===== src/rtl/vc_pkg.sv =====
// vc_pkg: shared types and helpers for the victim cache controller.
//   vc_state_e  - controller FSM states (IDLE / WB / GAP)
//   lowest_set  - index of the lowest set bit of a vector of up to 32 bits
package vc_pkg;

    typedef enum logic [1:0] {
        IDLE = 2'd0,
        WB   = 2'd1,
        GAP  = 2'd2
    } vc_state_e;

    // Returns 0 for an all-zero vector; callers only use the result when a
    // bit is known to be set.
    function automatic logic [4:0] lowest_set(input logic [31:0] v);
        lowest_set = '0;
        for (int i = 31; i >= 0; i--) begin
            if (v[i]) lowest_set = 5'(i);
        end
    endfunction

endpackage


===== src/rtl/victim_cache_ctrl_if.sv =====
// victim_cache_ctrl_if: request/response bundle between L2, pmem and the
// victim cache controller.
//   master - L2 / pmem side: drives requests, hit info, mem_ack, flush_req
//   slave  - controller side: drives valid vector, array strobes, acks
interface victim_cache_ctrl_if #(
    parameter int NUM_WAYS = 8,
    parameter int WAY_W    = $clog2(NUM_WAYS)
);
    logic                l2_read;
    logic                l2_write;
    logic                l2_dirty;
    logic                l2_to_pmem_busy;
    logic                vc_hit;
    logic [WAY_W-1:0]    hit_way;
    logic                mem_ack;
    logic                flush_req;

    logic [NUM_WAYS-1:0] vc_valid;
    logic [WAY_W-1:0]    data_way;
    logic                load_vc;
    logic                vc_ack;
    logic                vc_rd_dirty;
    logic                vc_write;
    logic                foh;
    logic [WAY_W:0]      dirty_count;
    logic                flush_done;

    modport master (
        output l2_read, l2_write, l2_dirty, l2_to_pmem_busy, vc_hit, hit_way,
               mem_ack, flush_req,
        input  vc_valid, data_way, load_vc, vc_ack, vc_rd_dirty, vc_write,
               foh, dirty_count, flush_done
    );

    modport slave (
        input  l2_read, l2_write, l2_dirty, l2_to_pmem_busy, vc_hit, hit_way,
               mem_ack, flush_req,
        output vc_valid, data_way, load_vc, vc_ack, vc_rd_dirty, vc_write,
               foh, dirty_count, flush_done
    );
endinterface


===== src/rtl/vc_lru.sv =====
// vc_lru: true-LRU replacement using per-way age counters.
//   clk, rst_n  - clock, async active-low reset (age[i] = i)
//   touch       - mark touch_way most recently used this cycle
//   touch_way   - way being touched
//   lru_way     - way whose age is NUM_WAYS-1
module vc_lru #(
    parameter int NUM_WAYS = 8,
    parameter int WAY_W    = $clog2(NUM_WAYS)
) (
    input  logic             clk,
    input  logic             rst_n,
    input  logic             touch,
    input  logic [WAY_W-1:0] touch_way,
    output logic [WAY_W-1:0] lru_way
);
    logic [NUM_WAYS-1:0][WAY_W-1:0] age_q;

    // Ages always form a permutation of 0..NUM_WAYS-1: the touched way goes
    // to 0 and everything younger than it shifts up by one.
    always_ff @(posedge clk or negedge rst_n) begin
        if (!rst_n) begin
            for (int i = 0; i < NUM_WAYS; i++) age_q[i] <= WAY_W'(i);
        end else if (touch) begin
            for (int i = 0; i < NUM_WAYS; i++) begin
                if (WAY_W'(i) == touch_way)
                    age_q[i] <= '0;
                else if (age_q[i] < age_q[touch_way])
                    age_q[i] <= age_q[i] + WAY_W'(1);
            end
        end
    end

    always_comb begin
        lru_way = '0;
        for (int i = 0; i < NUM_WAYS; i++) begin
            if (age_q[i] == WAY_W'(NUM_WAYS - 1)) lru_way = WAY_W'(i);
        end
    end
endmodule


===== src/rtl/victim_cache_ctrl.sv =====
// victim_cache_ctrl: L2 victim cache controller.
//   clk, rst_n - clock, async active-low reset
//   bus        - slave side of victim_cache_ctrl_if (L2 requests, pmem
//                handshake, array strobes, valid vector, dirty count, flush)
// Tracks per-way valid/dirty, picks victims (invalid first, then LRU),
// writes dirty victims back, cleans in the background and on flush.
module victim_cache_ctrl
    import vc_pkg::*;
#(
    parameter int NUM_WAYS     = 8,
    parameter int WAY_W        = $clog2(NUM_WAYS),
    parameter int CLEAN_THRESH = 2,
    parameter int EXCLUSIVE    = 0
) (
    input logic               clk,
    input logic               rst_n,
    victim_cache_ctrl_if.slave bus
);
    localparam int CW = WAY_W + 1;
    localparam logic [CW-1:0] THRESH = CW'(CLEAN_THRESH);

    vc_state_e           state_q, state_d;
    logic [NUM_WAYS-1:0] valid_q, valid_d;
    logic [NUM_WAYS-1:0] dirty_q, dirty_d;
    logic [CW-1:0]       dcnt_q, dcnt_d;
    logic                pend_q, pend_d;
    logic [WAY_W-1:0]    wb_way_q, wb_way_d;

    logic [WAY_W-1:0]    lru_way, victim, clean_way, way_c, touch_way;
    logic                touch, load_c, ack_c, rdd_c, foh_c, done_c;
    logic                can_clean, flush_go, bg_go;

    vc_lru #(.NUM_WAYS(NUM_WAYS), .WAY_W(WAY_W)) u_lru (
        .clk       (clk),
        .rst_n     (rst_n),
        .touch     (touch),
        .touch_way (touch_way),
        .lru_way   (lru_way)
    );

    assign victim    = (&valid_q) ? lru_way : WAY_W'(lowest_set(32'(~valid_q)));
    assign clean_way = WAY_W'(lowest_set(32'(dirty_q)));
    assign can_clean = !bus.l2_read && !bus.l2_write && !bus.l2_to_pmem_busy;
    assign flush_go  = can_clean && pend_q && (dcnt_q != '0);
    assign bg_go     = can_clean && (CLEAN_THRESH != 0) && (dcnt_q >= THRESH);

    always_comb begin
        state_d   = state_q;
        valid_d   = valid_q;
        dirty_d   = dirty_q;
        pend_d    = pend_q | bus.flush_req;
        wb_way_d  = wb_way_q;
        touch     = 1'b0;
        touch_way = bus.hit_way;
        way_c     = '0;
        load_c    = 1'b0;
        ack_c     = 1'b0;
        rdd_c     = 1'b0;
        foh_c     = 1'b0;
        done_c    = 1'b0;
        unique case (state_q)
            IDLE: begin
                if (bus.l2_write) begin
                    if (bus.vc_hit) begin
                        load_c = 1'b1;
                        ack_c  = 1'b1;
                        way_c  = bus.hit_way;
                        touch  = 1'b1;
                        dirty_d[bus.hit_way] = dirty_q[bus.hit_way] | bus.l2_dirty;
                        state_d = GAP;
                    end else if (dirty_q[victim]) begin
                        // Write back first; the request is re-evaluated in
                        // IDLE afterwards and finds the same, now clean, victim.
                        way_c    = victim;
                        wb_way_d = victim;
                        state_d  = WB;
                    end else begin
                        load_c    = 1'b1;
                        ack_c     = 1'b1;
                        way_c     = victim;
                        touch     = 1'b1;
                        touch_way = victim;
                        valid_d[victim] = 1'b1;
                        dirty_d[victim] = bus.l2_dirty;
                        state_d = GAP;
                    end
                end else if (bus.l2_read) begin
                    if (bus.vc_hit) begin
                        ack_c = 1'b1;
                        way_c = bus.hit_way;
                        rdd_c = dirty_q[bus.hit_way];
                        touch = 1'b1;
                        if (EXCLUSIVE != 0) begin
                            valid_d[bus.hit_way] = 1'b0;
                            dirty_d[bus.hit_way] = 1'b0;
                        end
                        state_d = GAP;
                    end else begin
                        foh_c = 1'b1;
                    end
                end else if (pend_q && dcnt_q == '0) begin
                    done_c = 1'b1;
                    pend_d = 1'b0;
                end else if (flush_go || bg_go) begin
                    way_c    = clean_way;
                    wb_way_d = clean_way;
                    state_d  = WB;
                end
            end
            WB: begin
                way_c = wb_way_q;
                if (bus.mem_ack) begin
                    dirty_d[wb_way_q] = 1'b0;
                    state_d = IDLE;
                end
            end
            GAP:     state_d = IDLE;
            default: state_d = IDLE;
        endcase
    end

    always_comb begin
        dcnt_d = '0;
        for (int i = 0; i < NUM_WAYS; i++) dcnt_d = dcnt_d + CW'(dirty_d[i]);
    end

    always_ff @(posedge clk or negedge rst_n) begin
        if (!rst_n) begin
            state_q  <= IDLE;
            valid_q  <= '0;
            dirty_q  <= '0;
            dcnt_q   <= '0;
            pend_q   <= 1'b0;
            wb_way_q <= '0;
        end else begin
            state_q  <= state_d;
            valid_q  <= valid_d;
            dirty_q  <= dirty_d;
            dcnt_q   <= dcnt_d;
            pend_q   <= pend_d;
            wb_way_q <= wb_way_d;
        end
    end

    assign bus.vc_valid    = valid_q;
    assign bus.data_way    = way_c;
    assign bus.load_vc     = load_c;
    assign bus.vc_ack      = ack_c;
    assign bus.vc_rd_dirty = rdd_c;
    assign bus.vc_write    = (state_q == WB);
    assign bus.foh         = foh_c;
    assign bus.dirty_count = dcnt_q;
    assign bus.flush_done  = done_c;
endmodule


===== src/flat_wrapper.sv =====
// flat-port wrapper written by rule: the top's interface ports become plain ports
module victim_cache_ctrl_flat import vc_pkg::*;
#(
    parameter int NUM_WAYS     = 8,
    parameter int WAY_W        = $clog2(NUM_WAYS),
    parameter int CLEAN_THRESH = 2,
    parameter int EXCLUSIVE    = 0
)
  (clk, rst_n, bus_l2_read, bus_l2_write, bus_l2_dirty, bus_l2_to_pmem_busy, bus_vc_hit, bus_hit_way, bus_mem_ack, bus_flush_req, bus_vc_valid, bus_data_way, bus_load_vc, bus_vc_ack, bus_vc_rd_dirty, bus_vc_write, bus_foh, bus_dirty_count, bus_flush_done);
  victim_cache_ctrl_if #(.NUM_WAYS(NUM_WAYS), .WAY_W(WAY_W)) bus_i ();
  input logic clk;
  input logic rst_n;
  input wire logic [$bits(bus_i.l2_read)-1:0] bus_l2_read;
  input wire logic [$bits(bus_i.l2_write)-1:0] bus_l2_write;
  input wire logic [$bits(bus_i.l2_dirty)-1:0] bus_l2_dirty;
  input wire logic [$bits(bus_i.l2_to_pmem_busy)-1:0] bus_l2_to_pmem_busy;
  input wire logic [$bits(bus_i.vc_hit)-1:0] bus_vc_hit;
  input wire logic [$bits(bus_i.hit_way)-1:0] bus_hit_way;
  input wire logic [$bits(bus_i.mem_ack)-1:0] bus_mem_ack;
  input wire logic [$bits(bus_i.flush_req)-1:0] bus_flush_req;
  output wire logic [$bits(bus_i.vc_valid)-1:0] bus_vc_valid;
  output wire logic [$bits(bus_i.data_way)-1:0] bus_data_way;
  output wire logic [$bits(bus_i.load_vc)-1:0] bus_load_vc;
  output wire logic [$bits(bus_i.vc_ack)-1:0] bus_vc_ack;
  output wire logic [$bits(bus_i.vc_rd_dirty)-1:0] bus_vc_rd_dirty;
  output wire logic [$bits(bus_i.vc_write)-1:0] bus_vc_write;
  output wire logic [$bits(bus_i.foh)-1:0] bus_foh;
  output wire logic [$bits(bus_i.dirty_count)-1:0] bus_dirty_count;
  output wire logic [$bits(bus_i.flush_done)-1:0] bus_flush_done;
  assign bus_i.l2_read = bus_l2_read;
  assign bus_i.l2_write = bus_l2_write;
  assign bus_i.l2_dirty = bus_l2_dirty;
  assign bus_i.l2_to_pmem_busy = bus_l2_to_pmem_busy;
  assign bus_i.vc_hit = bus_vc_hit;
  assign bus_i.hit_way = bus_hit_way;
  assign bus_i.mem_ack = bus_mem_ack;
  assign bus_i.flush_req = bus_flush_req;
  assign bus_vc_valid = bus_i.vc_valid;
  assign bus_data_way = bus_i.data_way;
  assign bus_load_vc = bus_i.load_vc;
  assign bus_vc_ack = bus_i.vc_ack;
  assign bus_vc_rd_dirty = bus_i.vc_rd_dirty;
  assign bus_vc_write = bus_i.vc_write;
  assign bus_foh = bus_i.foh;
  assign bus_dirty_count = bus_i.dirty_count;
  assign bus_flush_done = bus_i.flush_done;
  victim_cache_ctrl #(.NUM_WAYS(NUM_WAYS), .WAY_W(WAY_W), .CLEAN_THRESH(CLEAN_THRESH), .EXCLUSIVE(EXCLUSIVE)) u_core (.clk(clk), .rst_n(rst_n), .bus(bus_i));
endmodule

===== config.mk =====
export PLATFORM = ihp-sg13g2
export DESIGN_NAME = victim_cache_ctrl_flat
export DESIGN_NICKNAME = d
export VERILOG_FILES = /design/src/rtl/vc_pkg.sv /design/src/rtl/victim_cache_ctrl_if.sv /design/src/rtl/vc_lru.sv /design/src/rtl/victim_cache_ctrl.sv /design/src/flat_wrapper.sv
export SDC_FILE = /design/constraint.sdc
export NUM_CORES = 1
export LEC_CHECK = 0
export BUFFER_PORTS_ARGS = -buffer_cell sg13g2_buf_4
export CORE_MARGIN = 25
export CORE_UTILIZATION = 65
export DETAILED_ROUTE_END_ITERATION = 7
export GPL_ROUTABILITY_DRIVEN = 0
export GPL_TIMING_DRIVEN = 0
export PLACE_DENSITY = 0.95
export SETUP_SLACK_MARGIN = 0.05
export SLEW_MARGIN = 20
export SYNTH_ARGS = -nofsm -noshare
export SYNTH_HDL_FRONTEND = slang
export SYNTH_SLANG_ARGS = --single-unit

===== constraint.sdc =====
create_clock -name clk -period 7.42 [get_ports clk]
set_clock_uncertainty 0.1 [all_clocks]
set_input_delay 1.113 -clock clk [delete_from_list [all_inputs] [get_ports clk]]
set_output_delay 1.113 -clock clk [all_outputs]
set_load 0.01 [all_outputs]

==> reports/qor.txt, run 1 <==
cts repair resizes: 0
die width: 164 µm
final instance area: 9270 µm²
max_slew headroom: 83.3%
clock sinks: 50
critical-path maximum fanout: 8
count leader, synth: nor2_1
root buffer cell: buf_4
post-route ant nets: 0
Pleak: 0.252 µW
synthesized flop and latch total: 50
Max clock buf depth: 2
Total Nets Final: 739
unrepaired setup endpoints after global routing: no
DP HPWL: 17.0 mm
die footprint: 26,900 µm²
core area: 12,400 µm²
initial core utilization: 68.0%
share of layout cells above drive strength 1: 10.1%
gr ovfl total: 0
Finished Layout Cells: 731
WL/cell: 28.8 µm
synth top area cells: dfrbpq_1 29%, a21oi_1 6.9%, o21ai_1 6.4%, nor2_1 5.6%, mux2_1 4.1%
synth unique cells: 33
Post-synth top cells: 65 x nor2_1, 64 x a21oi_1, 60 x o21ai_1
max-fanout violation count: 0
CTS buffer count: 9
Post-CTS Setup Bufs: 0
TritonCTS clock tree: built
n_diodes: 0
NetSw: 785 µW
first drt pass iteration count: 7
Data arrival, critical path: 3.03 ns
I/O pin count: 33
Power Dens Cells: 197 nW/µm²
CP required: 6.21 ns
vias per inst: 7.50
# DRC: 0
sequential power share: 30.9%
Top FF cell, synth: dfrbpq_1
global-route wire length before repair: 33.6 mm
Layout Area Growth over Synthesis: 9.76%
sequential area share after synthesis: 29.0%
Cells after DPL: 716
power share of the combinational group: 63.1%
Syn Area/Cell: 12.9 µm²
IO Port Bufs: 27
Syn Nets: 664
1st-iter DRT viols: 598
Placement Setup Slack: 3.48 ns
Setup crit start kind: flop
Max Cap Viol: 0
initial antenna violation count: 0
Cell Area, Synth: 8440 µm²
Hold Fails Final Rpt: 0
Slew @ Worst Pin: 0.420 ns
Worst setup EP type: output pin
site row count: 29
overall routed net length: 21.1 mm
Global Route Usage Sum: 10.8%
fin. max-slew vios: 0
Tap Cells: 0
Setup TNS Final: 0 ns
Synth top area share: 29.0%
Sw Share: 43.1%
vias in the first global route: 5,142
Int Pwr: 1040 µW
Max IR drop VDD: 0.00497 V
# setup viols final: 0
Hold Buf Count CTS: 0
area leader, netlist: dfrbpq_1
status: completed
PnR worst setup slack: 3.17 ns
Mapped Cells: 652
placed inst area: 9100 µm²
via count: 5,479
Tmin final: 4.25 ns
Clk network pwr share: 6.0%
htree depth: 3
die height: 164 µm
yosys warns: 1
Critical Setup Path Class: flop to output pin
clock latency on the worst-skew pair: 0.24 ns
Min-Delay Path Class: flop to flop
largest net degree at the start of global routing: 9
period utilization: 57.2%
Max Clock Freq: 235 MHz
Reg clk slew, reported paths: 0.05 ns
-- sequential cells by signal (all words and copies together) (netlist names) --
register	flops
u_core.pend_q	1
u_core.u_lru.age_q	24
u_core.state_q	2
u_core.bus.vc_valid	8
u_core.wb_way_q	3
u_core.bus.dirty_count	4
u_core.dirty_q	8
-- final timing paths --
path	from	to	slack, ns	cells after the start
setup / recovery	u_core.u_lru.age_q[12]	bus_vc_ack	3.17	16
hold / removal	u_core.u_lru.age_q[0]	u_core.u_lru.age_q[2]	0.23	2
setup reg to reg	u_core.u_lru.age_q[12]	u_core.u_lru.age_q[0]	4.00	21
hold reg to reg	u_core.u_lru.age_q[0]	u_core.u_lru.age_q[2]	0.23	2
max in group asynchronous	rst_n	u_core.dirty_q[2]	5.54	4
min in group asynchronous	rst_n	u_core.wb_way_q[0]	1.15	2
-- logic make-up (layout without fill, tap and decap cells) --
kind of cell / Yosys count / count (layout) / synth area share [%]
compound gates: 182 / 182 / 22.1
xor+xnor: 9 / 9 / 1.55
flops: 50 / 50 / 29.0
buf+inv: 104 / 183 / 9.56
mux: 28 / 28 / 8.15
simple gates: 279 / 279 / 29.7
-- layout by cell type (no fill, tap or decap), drive strengths merged --
cell    instances
nor2           67
nor2b          17
mux2           19
nand3          22
or4             2
mux4            9
buf           135
a221oi         19
and4            2
nand3b          8
inv            48
and3           13
a22oi          20
and2           29
nor4            7
xnor2           8
or3             5
o21ai          60
nand2b         19
a21o           17
or2            10
nand4           7
nor3           25
nand2          46
a21oi          66
dfrbpq         50
xor2            1
-- power by group through the flow --
stage | Combinational, µW | Sequential [µW] | Clock (µW)
2_1_floorplan | 799 | 553 | 0
3_3_place_gp | 1020 | 563 | 0
3_5_place_dp | 1100 | 567 | 0
4_1_cts | 1110 | 562 | 112
5_1_grt | 1230 | 572 | 124
6_report | 1150 | 563 | 110
-- final cells by class --
class / instances / area, µm²
Timing Repair Buffer: 64 / 660
Clock buffer: 9 / 131
Inverter: 42 / 229
Fill cell: 576 / 3150
Multi-Input combinational cell: 498 / 5190
Buffer: 62 / 579
Sequential cell: 50 / 2450
Clock inverter: 6 / 32.7
-- critical path, cell delays in order (launching register included) --
cell	delay, ns
dfrbpq_1	0.18
buf_4	0.09
buf_1	0.15
and2_1	0.13
a22oi_1	0.11
a21oi_2	0.20
buf_4	0.17
buf_1	0.20
mux2_1	0.23
mux2_1	0.15
mux2_1	0.18
a21o_1	0.14
buf_1	0.14
inv_1	0.21
buf_1	0.15
buf_1	0.20
buf_4	0.16
-- per-stage QoR --
stage	hold WS, ns	power (µW)	util, %
after floorplan	0.191	1350	-
after detailed placement	0.218	1670	73.3
after global placement	0.204	1590	71.1
after CTS	0.231	1780	74.6
final	0.227	1820	74.6
after global routing	0.260	1930	74.6
-- per-layer routing --
metal | global-route usage [%] | vias to the layer above | wire length [µm]
Metal1 | - | 2480 | -
Metal2 | 26.0 | 2414 | 8880
Metal3 | 16.5 | 539 | 9060
Metal4 | 1.74 | 46 | 2800
Metal5 | 0.307 | - | 343
(Power assumes the default switching activity.)
==> run 2: changes to the inputs <==
- CORE_UTILIZATION: 65 -> 63
- clock period: 7.42 -> 4.25 ns (I/O delays scaled with it)
==> run 2 against run 1 <==
  * Flip-flop and latch count stayed put
  * Combinational power is 77% higher
  * Sequential power is 75% higher
  * Register-to-register slack worse by 3.1 ns
  * Worst hold slack worse by 0.0071 ns
  * Worst setup slack worse by 2.7 ns
  * Total power is 76% higher
  * Final cell count stayed put
  * Critical endpoint unchanged
  * Largest power group unchanged
  * Highest routed layer unchanged
==> reports/qor.txt, run 2 (synthesis results as in run 1) <==
status: completed
I/O pin count: 33
share of layout cells above drive strength 1: 10.1%
Hold Fails Final Rpt: 0
worst-path cell with the longest stage delay: mux2_1
root buffer cell: buf_4
Cells after DPL: 716
max_slew headroom: 80.4%
Metal2 Routed Length: 8.96 mm
clock sinks: 50
Tap Cells: 0
vias in the first global route: 5,043
period utilization: 89.1%
CTS buffer count: 9
CP cell instances: buf_1 -> buf_1 -> a22oi_1 -> nand3b_1 -> buf_2 -> and2_1 -> buf_4 -> buf_1 -> mux2_1 -> mux2_1 -> a21o_1 -> buf_1 -> inv_1 -> buf_1 -> buf_1 -> buf_4
gr ovfl total: 0
core area: 13,100 µm²
Max IR drop VDD: 0.00476 V
Top cell by count, worst path: buf_1
first drt pass iteration count: 5
Pleak: 0.297 µW
1st-iter DRT viols: 803
die footprint: 27,500 µm²
cts repair resizes: 0
initial core utilization: 64.6%
site row count: 30
most frequent cells in the layout: 70 x buf_1, 65 x nor2_1, 64 x a21oi_1
WL/cell: 29.2 µm
Global Route Usage Sum: 10.3%
Setup crit start kind: flop
die height: 166 µm
max-fanout violation count: 0
unrepaired setup endpoints after global routing: no
max reg flops: 24
Total Nets Final: 739
IO Port Bufs: 27
WL Metal3: 9.60 mm
TritonCTS clock tree: built
Largest Register: u_core.u_lru.age_q
htree depth: 3
Max Cap Viol: 0
Post-CTS Setup Bufs: 0
Data arrival, critical path: 3.05 ns
Metal4 WL: 2.61 mm
global-route wire length before repair: 33.8 mm
clock latency on the worst-skew pair: 0.24 ns
Slew @ Worst Pin: 0.491 ns
die width: 166 µm
Setup TNS Final: 0 ns
Tmin final: 3.79 ns
Power Dens Cells: 346 nW/µm²
CP Buf/Inv Count: 10
CP required: 3.51 ns
critical-path maximum fanout: 8
Hold Buf Count CTS: 0
n_diodes: 0
Layout Area Growth over Synthesis: 9.76%
Min-Delay Path Class: flop to flop
Finished Layout Cells: 731
vias per inst: 7.48
Worst path max stage delay: 0.24 ns
Critical Setup Path Class: flop to output pin
DP HPWL: 16.9 mm
fin. max-slew vios: 0
post-route ant nets: 0
Reg clk slew, reported paths: 0.05 ns
overall routed net length: 21.3 mm
most common cell after layout, fill and taps aside: buf_1
# DRC: 0
Worst setup EP type: output pin
# setup viols final: 0
Max clock buf depth: 2
via count: 5,469
largest net degree at the start of global routing: 9
Max Clock Freq: 264 MHz
# fillers: 597
delay-heaviest family, CP: buffers and inverters
initial antenna violation count: 0
==> run 2: worst paths after layout <==
path                       depth (start not counted)                endpoint                   start  slack [ns]
setup / recovery                                  16              bus_vc_ack  u_core.u_lru.age_q[11]        0.46
max in group asynchronous                          4  u_core.bus.vc_valid[6]                   rst_n        2.84
min in group asynchronous                          2       u_core.dirty_q[5]                   rst_n        0.66
hold reg to reg                                    2           u_core.pend_q           u_core.pend_q        0.22
hold / removal                                     2           u_core.pend_q           u_core.pend_q        0.22
setup reg to reg                                  20   u_core.u_lru.age_q[0]   u_core.u_lru.age_q[4]        0.86
==> run 2: metrics by stage <==
stage	instance area [µm²]	total power, µW	hold slack [ns]	setup WS [ns]	utilization, %
after floorplan	8440	2360	0.191	1.50	-
after global placement	8830	2770	0.204	1.23	67.6
after detailed placement	9100	2930	0.213	0.754	69.7
after CTS	9270	3130	0.227	0.552	70.9
after global routing	9270	3390	0.248	0.330	70.9
final	9270	3200	0.220	0.463	70.9
==> run 2: metal layers <==
| layer | GRT usage, % | vias up | share of wire [%] |
|---|---|---|---|
| Metal3 | 16.4 | 514 | 45 |
| Metal2 | 24.6 | 2447 | 42 |
| Metal1 | - | 2486 | - |
| Metal4 | 1.25 | 22 | 12 |
| Metal5 | 0 | - | 0.66 |
==> run 2: tightest hold or removal path, stage by stage (launching register included) <==
cell and delay [ns]:
dfrbpq_1 0.20, nor2_1 0.06, nor2_1 0.03
==> run 2: area by class of cell <==
class | instances | area (µm²) | area share [%]
plain buffers | 62 | 579 | 6.25
clock buffers | 9 | 131 | 1.41
clock inverters | 6 | 32.7 | 0.352
inverters | 42 | 229 | 2.47
multi-input cells | 498 | 5190 | 56.0
flip-flops and latches | 50 | 2450 | 26.4
repair buffers | 64 | 660 | 7.13
==> run 2: power breakdown <==
| group | total [µW] | internal (µW) | switching [µW] |
|---|---|---|---|
| registers | 986 | 890 | 95.5 |
| clock network | 190 | 82.4 | 108 |
| logic | 2030 | 837 | 1190 |
| total | 3200 | 1810 | 1390 |
==> run 3: changes to the inputs <==
- CAP_MARGIN: not set -> 5
- CORE_UTILIZATION: 63 -> 55
- PLACE_DENSITY: 0.95 -> 0.7
==> run 3 against run 2 <==
  * Via count fell by 2.9%
  * Fmax increased by 1.1%
  * Global-route usage is 0.67 points lower
  * Worst setup slack improved by 0.041 ns
  * Routed wire length grew 3.5%
  * Non-clock buffer count unchanged
  * Worst hold slack worse by 0.0013 ns
  * Register-to-register slack got worse by 0.04 ns
  * Clock-buffer cell count stayed put
  * Total power decreased by 0.70%
  * Combinational power fell by 2%
  * Critical path depth is 1 higher
==> reports/qor.txt, run 3 (synthesis results as in run 1) <==
Pleak: 0.390 µW
CP required: 3.51 ns
first drt pass iteration count: 4
gr ovfl total: 0
Hold Buf Count CTS: 0
Tap Cells: 0
Total Nets Final: 739
sequential power share: 30.9%
Setup crit start kind: flop
post-route ant nets: 0
IO Port Bufs: 27
vias in the first global route: 4,852
max-fanout violation count: 0
Max Clock Freq: 267 MHz
site row count: 32
fin. max-slew vios: 0
overall power: 3180 µW
max reg flops: 24
overall routed net length: 22.1 mm
die height: 174 µm
most common cell after layout, fill and taps aside: buf_1
Post-CTS Setup Bufs: 0
Critical Setup Path Class: flop to output pin
global-route wire length before repair: 34.1 mm
Largest Register: u_core.u_lru.age_q
CP cell instances: buf_4 -> buf_1 -> and2_1 -> a22oi_1 -> nand3b_1 -> buf_2 -> and2_1 -> buf_4 -> buf_1 -> mux2_1 -> mux2_1 -> a21o_1 -> buf_1 -> inv_1 -> buf_1 -> buf_1 -> buf_4
Reg clk slew, reported paths: 0.06 ns
most frequent cells in the layout: 70 x buf_1, 65 x nor2_1, 64 x a21oi_1
die footprint: 30,200 µm²
Sw Share: 43.1%
Worst path max stage delay: 0.24 ns
htree depth: 3
Top cell by count, worst path: buf_1
root buffer cell: buf_4
initial core utilization: 56.6%
WHS Endpoint: u_core.pend_q
initial antenna violation count: 0
largest net degree at the start of global routing: 9
worst-path cell with the longest stage delay: buf_1
Layout Area Growth over Synthesis: 9.76%
power share of the combinational group: 62.5%
NetSw: 1370 µW
share of layout cells above drive strength 1: 10.1%
Hold Path Origin: u_core.pend_q
# fillers: 863
critical-path maximum fanout: 8
Slew @ Worst Pin: 0.443 ns
Data arrival, critical path: 3.01 ns
PnR worst setup slack: 0.504 ns
period utilization: 88.1%
Min-Delay Path Class: flop to flop
TritonCTS clock tree: built
cts repair resizes: 0
n_diodes: 0
clock sinks: 50
Register-to-Register Path Depth: 22
Global Route Usage Sum: 9.64%
Clk network pwr share: 6.5%
clock latency on the worst-skew pair: 0.25 ns
# DRC: 0
Max clock buf depth: 2
status: completed
vias per inst: 7.26
FF-to-FF Start: u_core.u_lru.age_q[12]
Int Pwr: 1810 µW
Max Cap Viol: 0
WL/cell: 30.2 µm
hold-critical path depth: 2
Setup TNS Final: 0 ns
Reg2Reg Setup Slack: 0.82 ns
Hold Fails Final Rpt: 0
Power Dens Cells: 343 nW/µm²
Cells after DPL: 716
die width: 174 µm
Tmin final: 3.75 ns
core area: 14,900 µm²
Worst setup EP type: output pin
Critical R2R Capture: u_core.u_lru.age_q[18]
DP HPWL: 17.5 mm
Placement Setup Slack: 0.781 ns
unrepaired setup endpoints after global routing: no
via count: 5,310
I/O pin count: 33
CTS buffer count: 9
1st-iter DRT viols: 528
Max IR drop VDD: 0.00606 V
# setup viols final: 0
Finished Layout Cells: 731
max_slew headroom: 82.3%
-- run 3: metrics by stage --
stage	hold WS (ns)	instance area [µm²]	util (%)
detailed placement	0.210	9100	61.0
global placement	0.202	8830	59.2
finish	0.218	9270	62.1
CTS	0.222	9270	62.1
global route	0.240	9270	62.1
floorplan	0.191	8440	-
-- run 3: routing by layer --
layer	vias to the layer above	wire [µm]	global-route usage [%]
Metal5	-	54	0
Metal4	9	2810	1.61
Metal3	396	8660	12.9
Metal2	2434	10500	25.6
Metal1	2471	-	-
-- run 3: final cells by class --
cell class              count  area (µm²)  area share, %
plain buffers              62         579           6.25
clock buffers               9         131           1.41
clock inverters             6        32.7          0.352
inverters                  42         229           2.47
multi-input cells         498        5190           56.0
flip-flops and latches     50        2450           26.4
repair buffers             64         660           7.13
-- run 3: worst max-delay path by stage --
stage                                       from                      to  slack [ns]  depth (start not counted)
after floorplan                     bus_l2_write  u_core.u_lru.age_q[12]        1.50                         18
after global placement    u_core.u_lru.age_q[16]              bus_vc_ack        1.18                         12
after detailed placement            bus_l2_write  u_core.u_lru.age_q[22]        0.78                         22
after CTS                 u_core.u_lru.age_q[12]              bus_vc_ack        0.53                         17
after global routing      u_core.u_lru.age_q[12]              bus_vc_ack        0.28                         17
final                     u_core.u_lru.age_q[12]              bus_vc_ack        0.50                         17
-- run 3: power by group through the flow --
stage | clock [µW] | combinational (µW) | sequential (µW)
2_1_floorplan | 0 | 1390 | 965
3_3_place_gp | 0 | 1840 | 987
3_5_place_dp | 0 | 1940 | 993
4_1_cts | 216 | 1950 | 982
5_1_grt | 237 | 2150 | 998
6_report | 208 | 1990 | 983
-- run 3: worst max-delay path: cells and delay by family (launching register included) --
kind,cells,cell delay [ns]
buf+inv,10,1.56
simple gates,3,0.36
compound gates,2,0.25
mux,2,0.41
flops,1,0.19
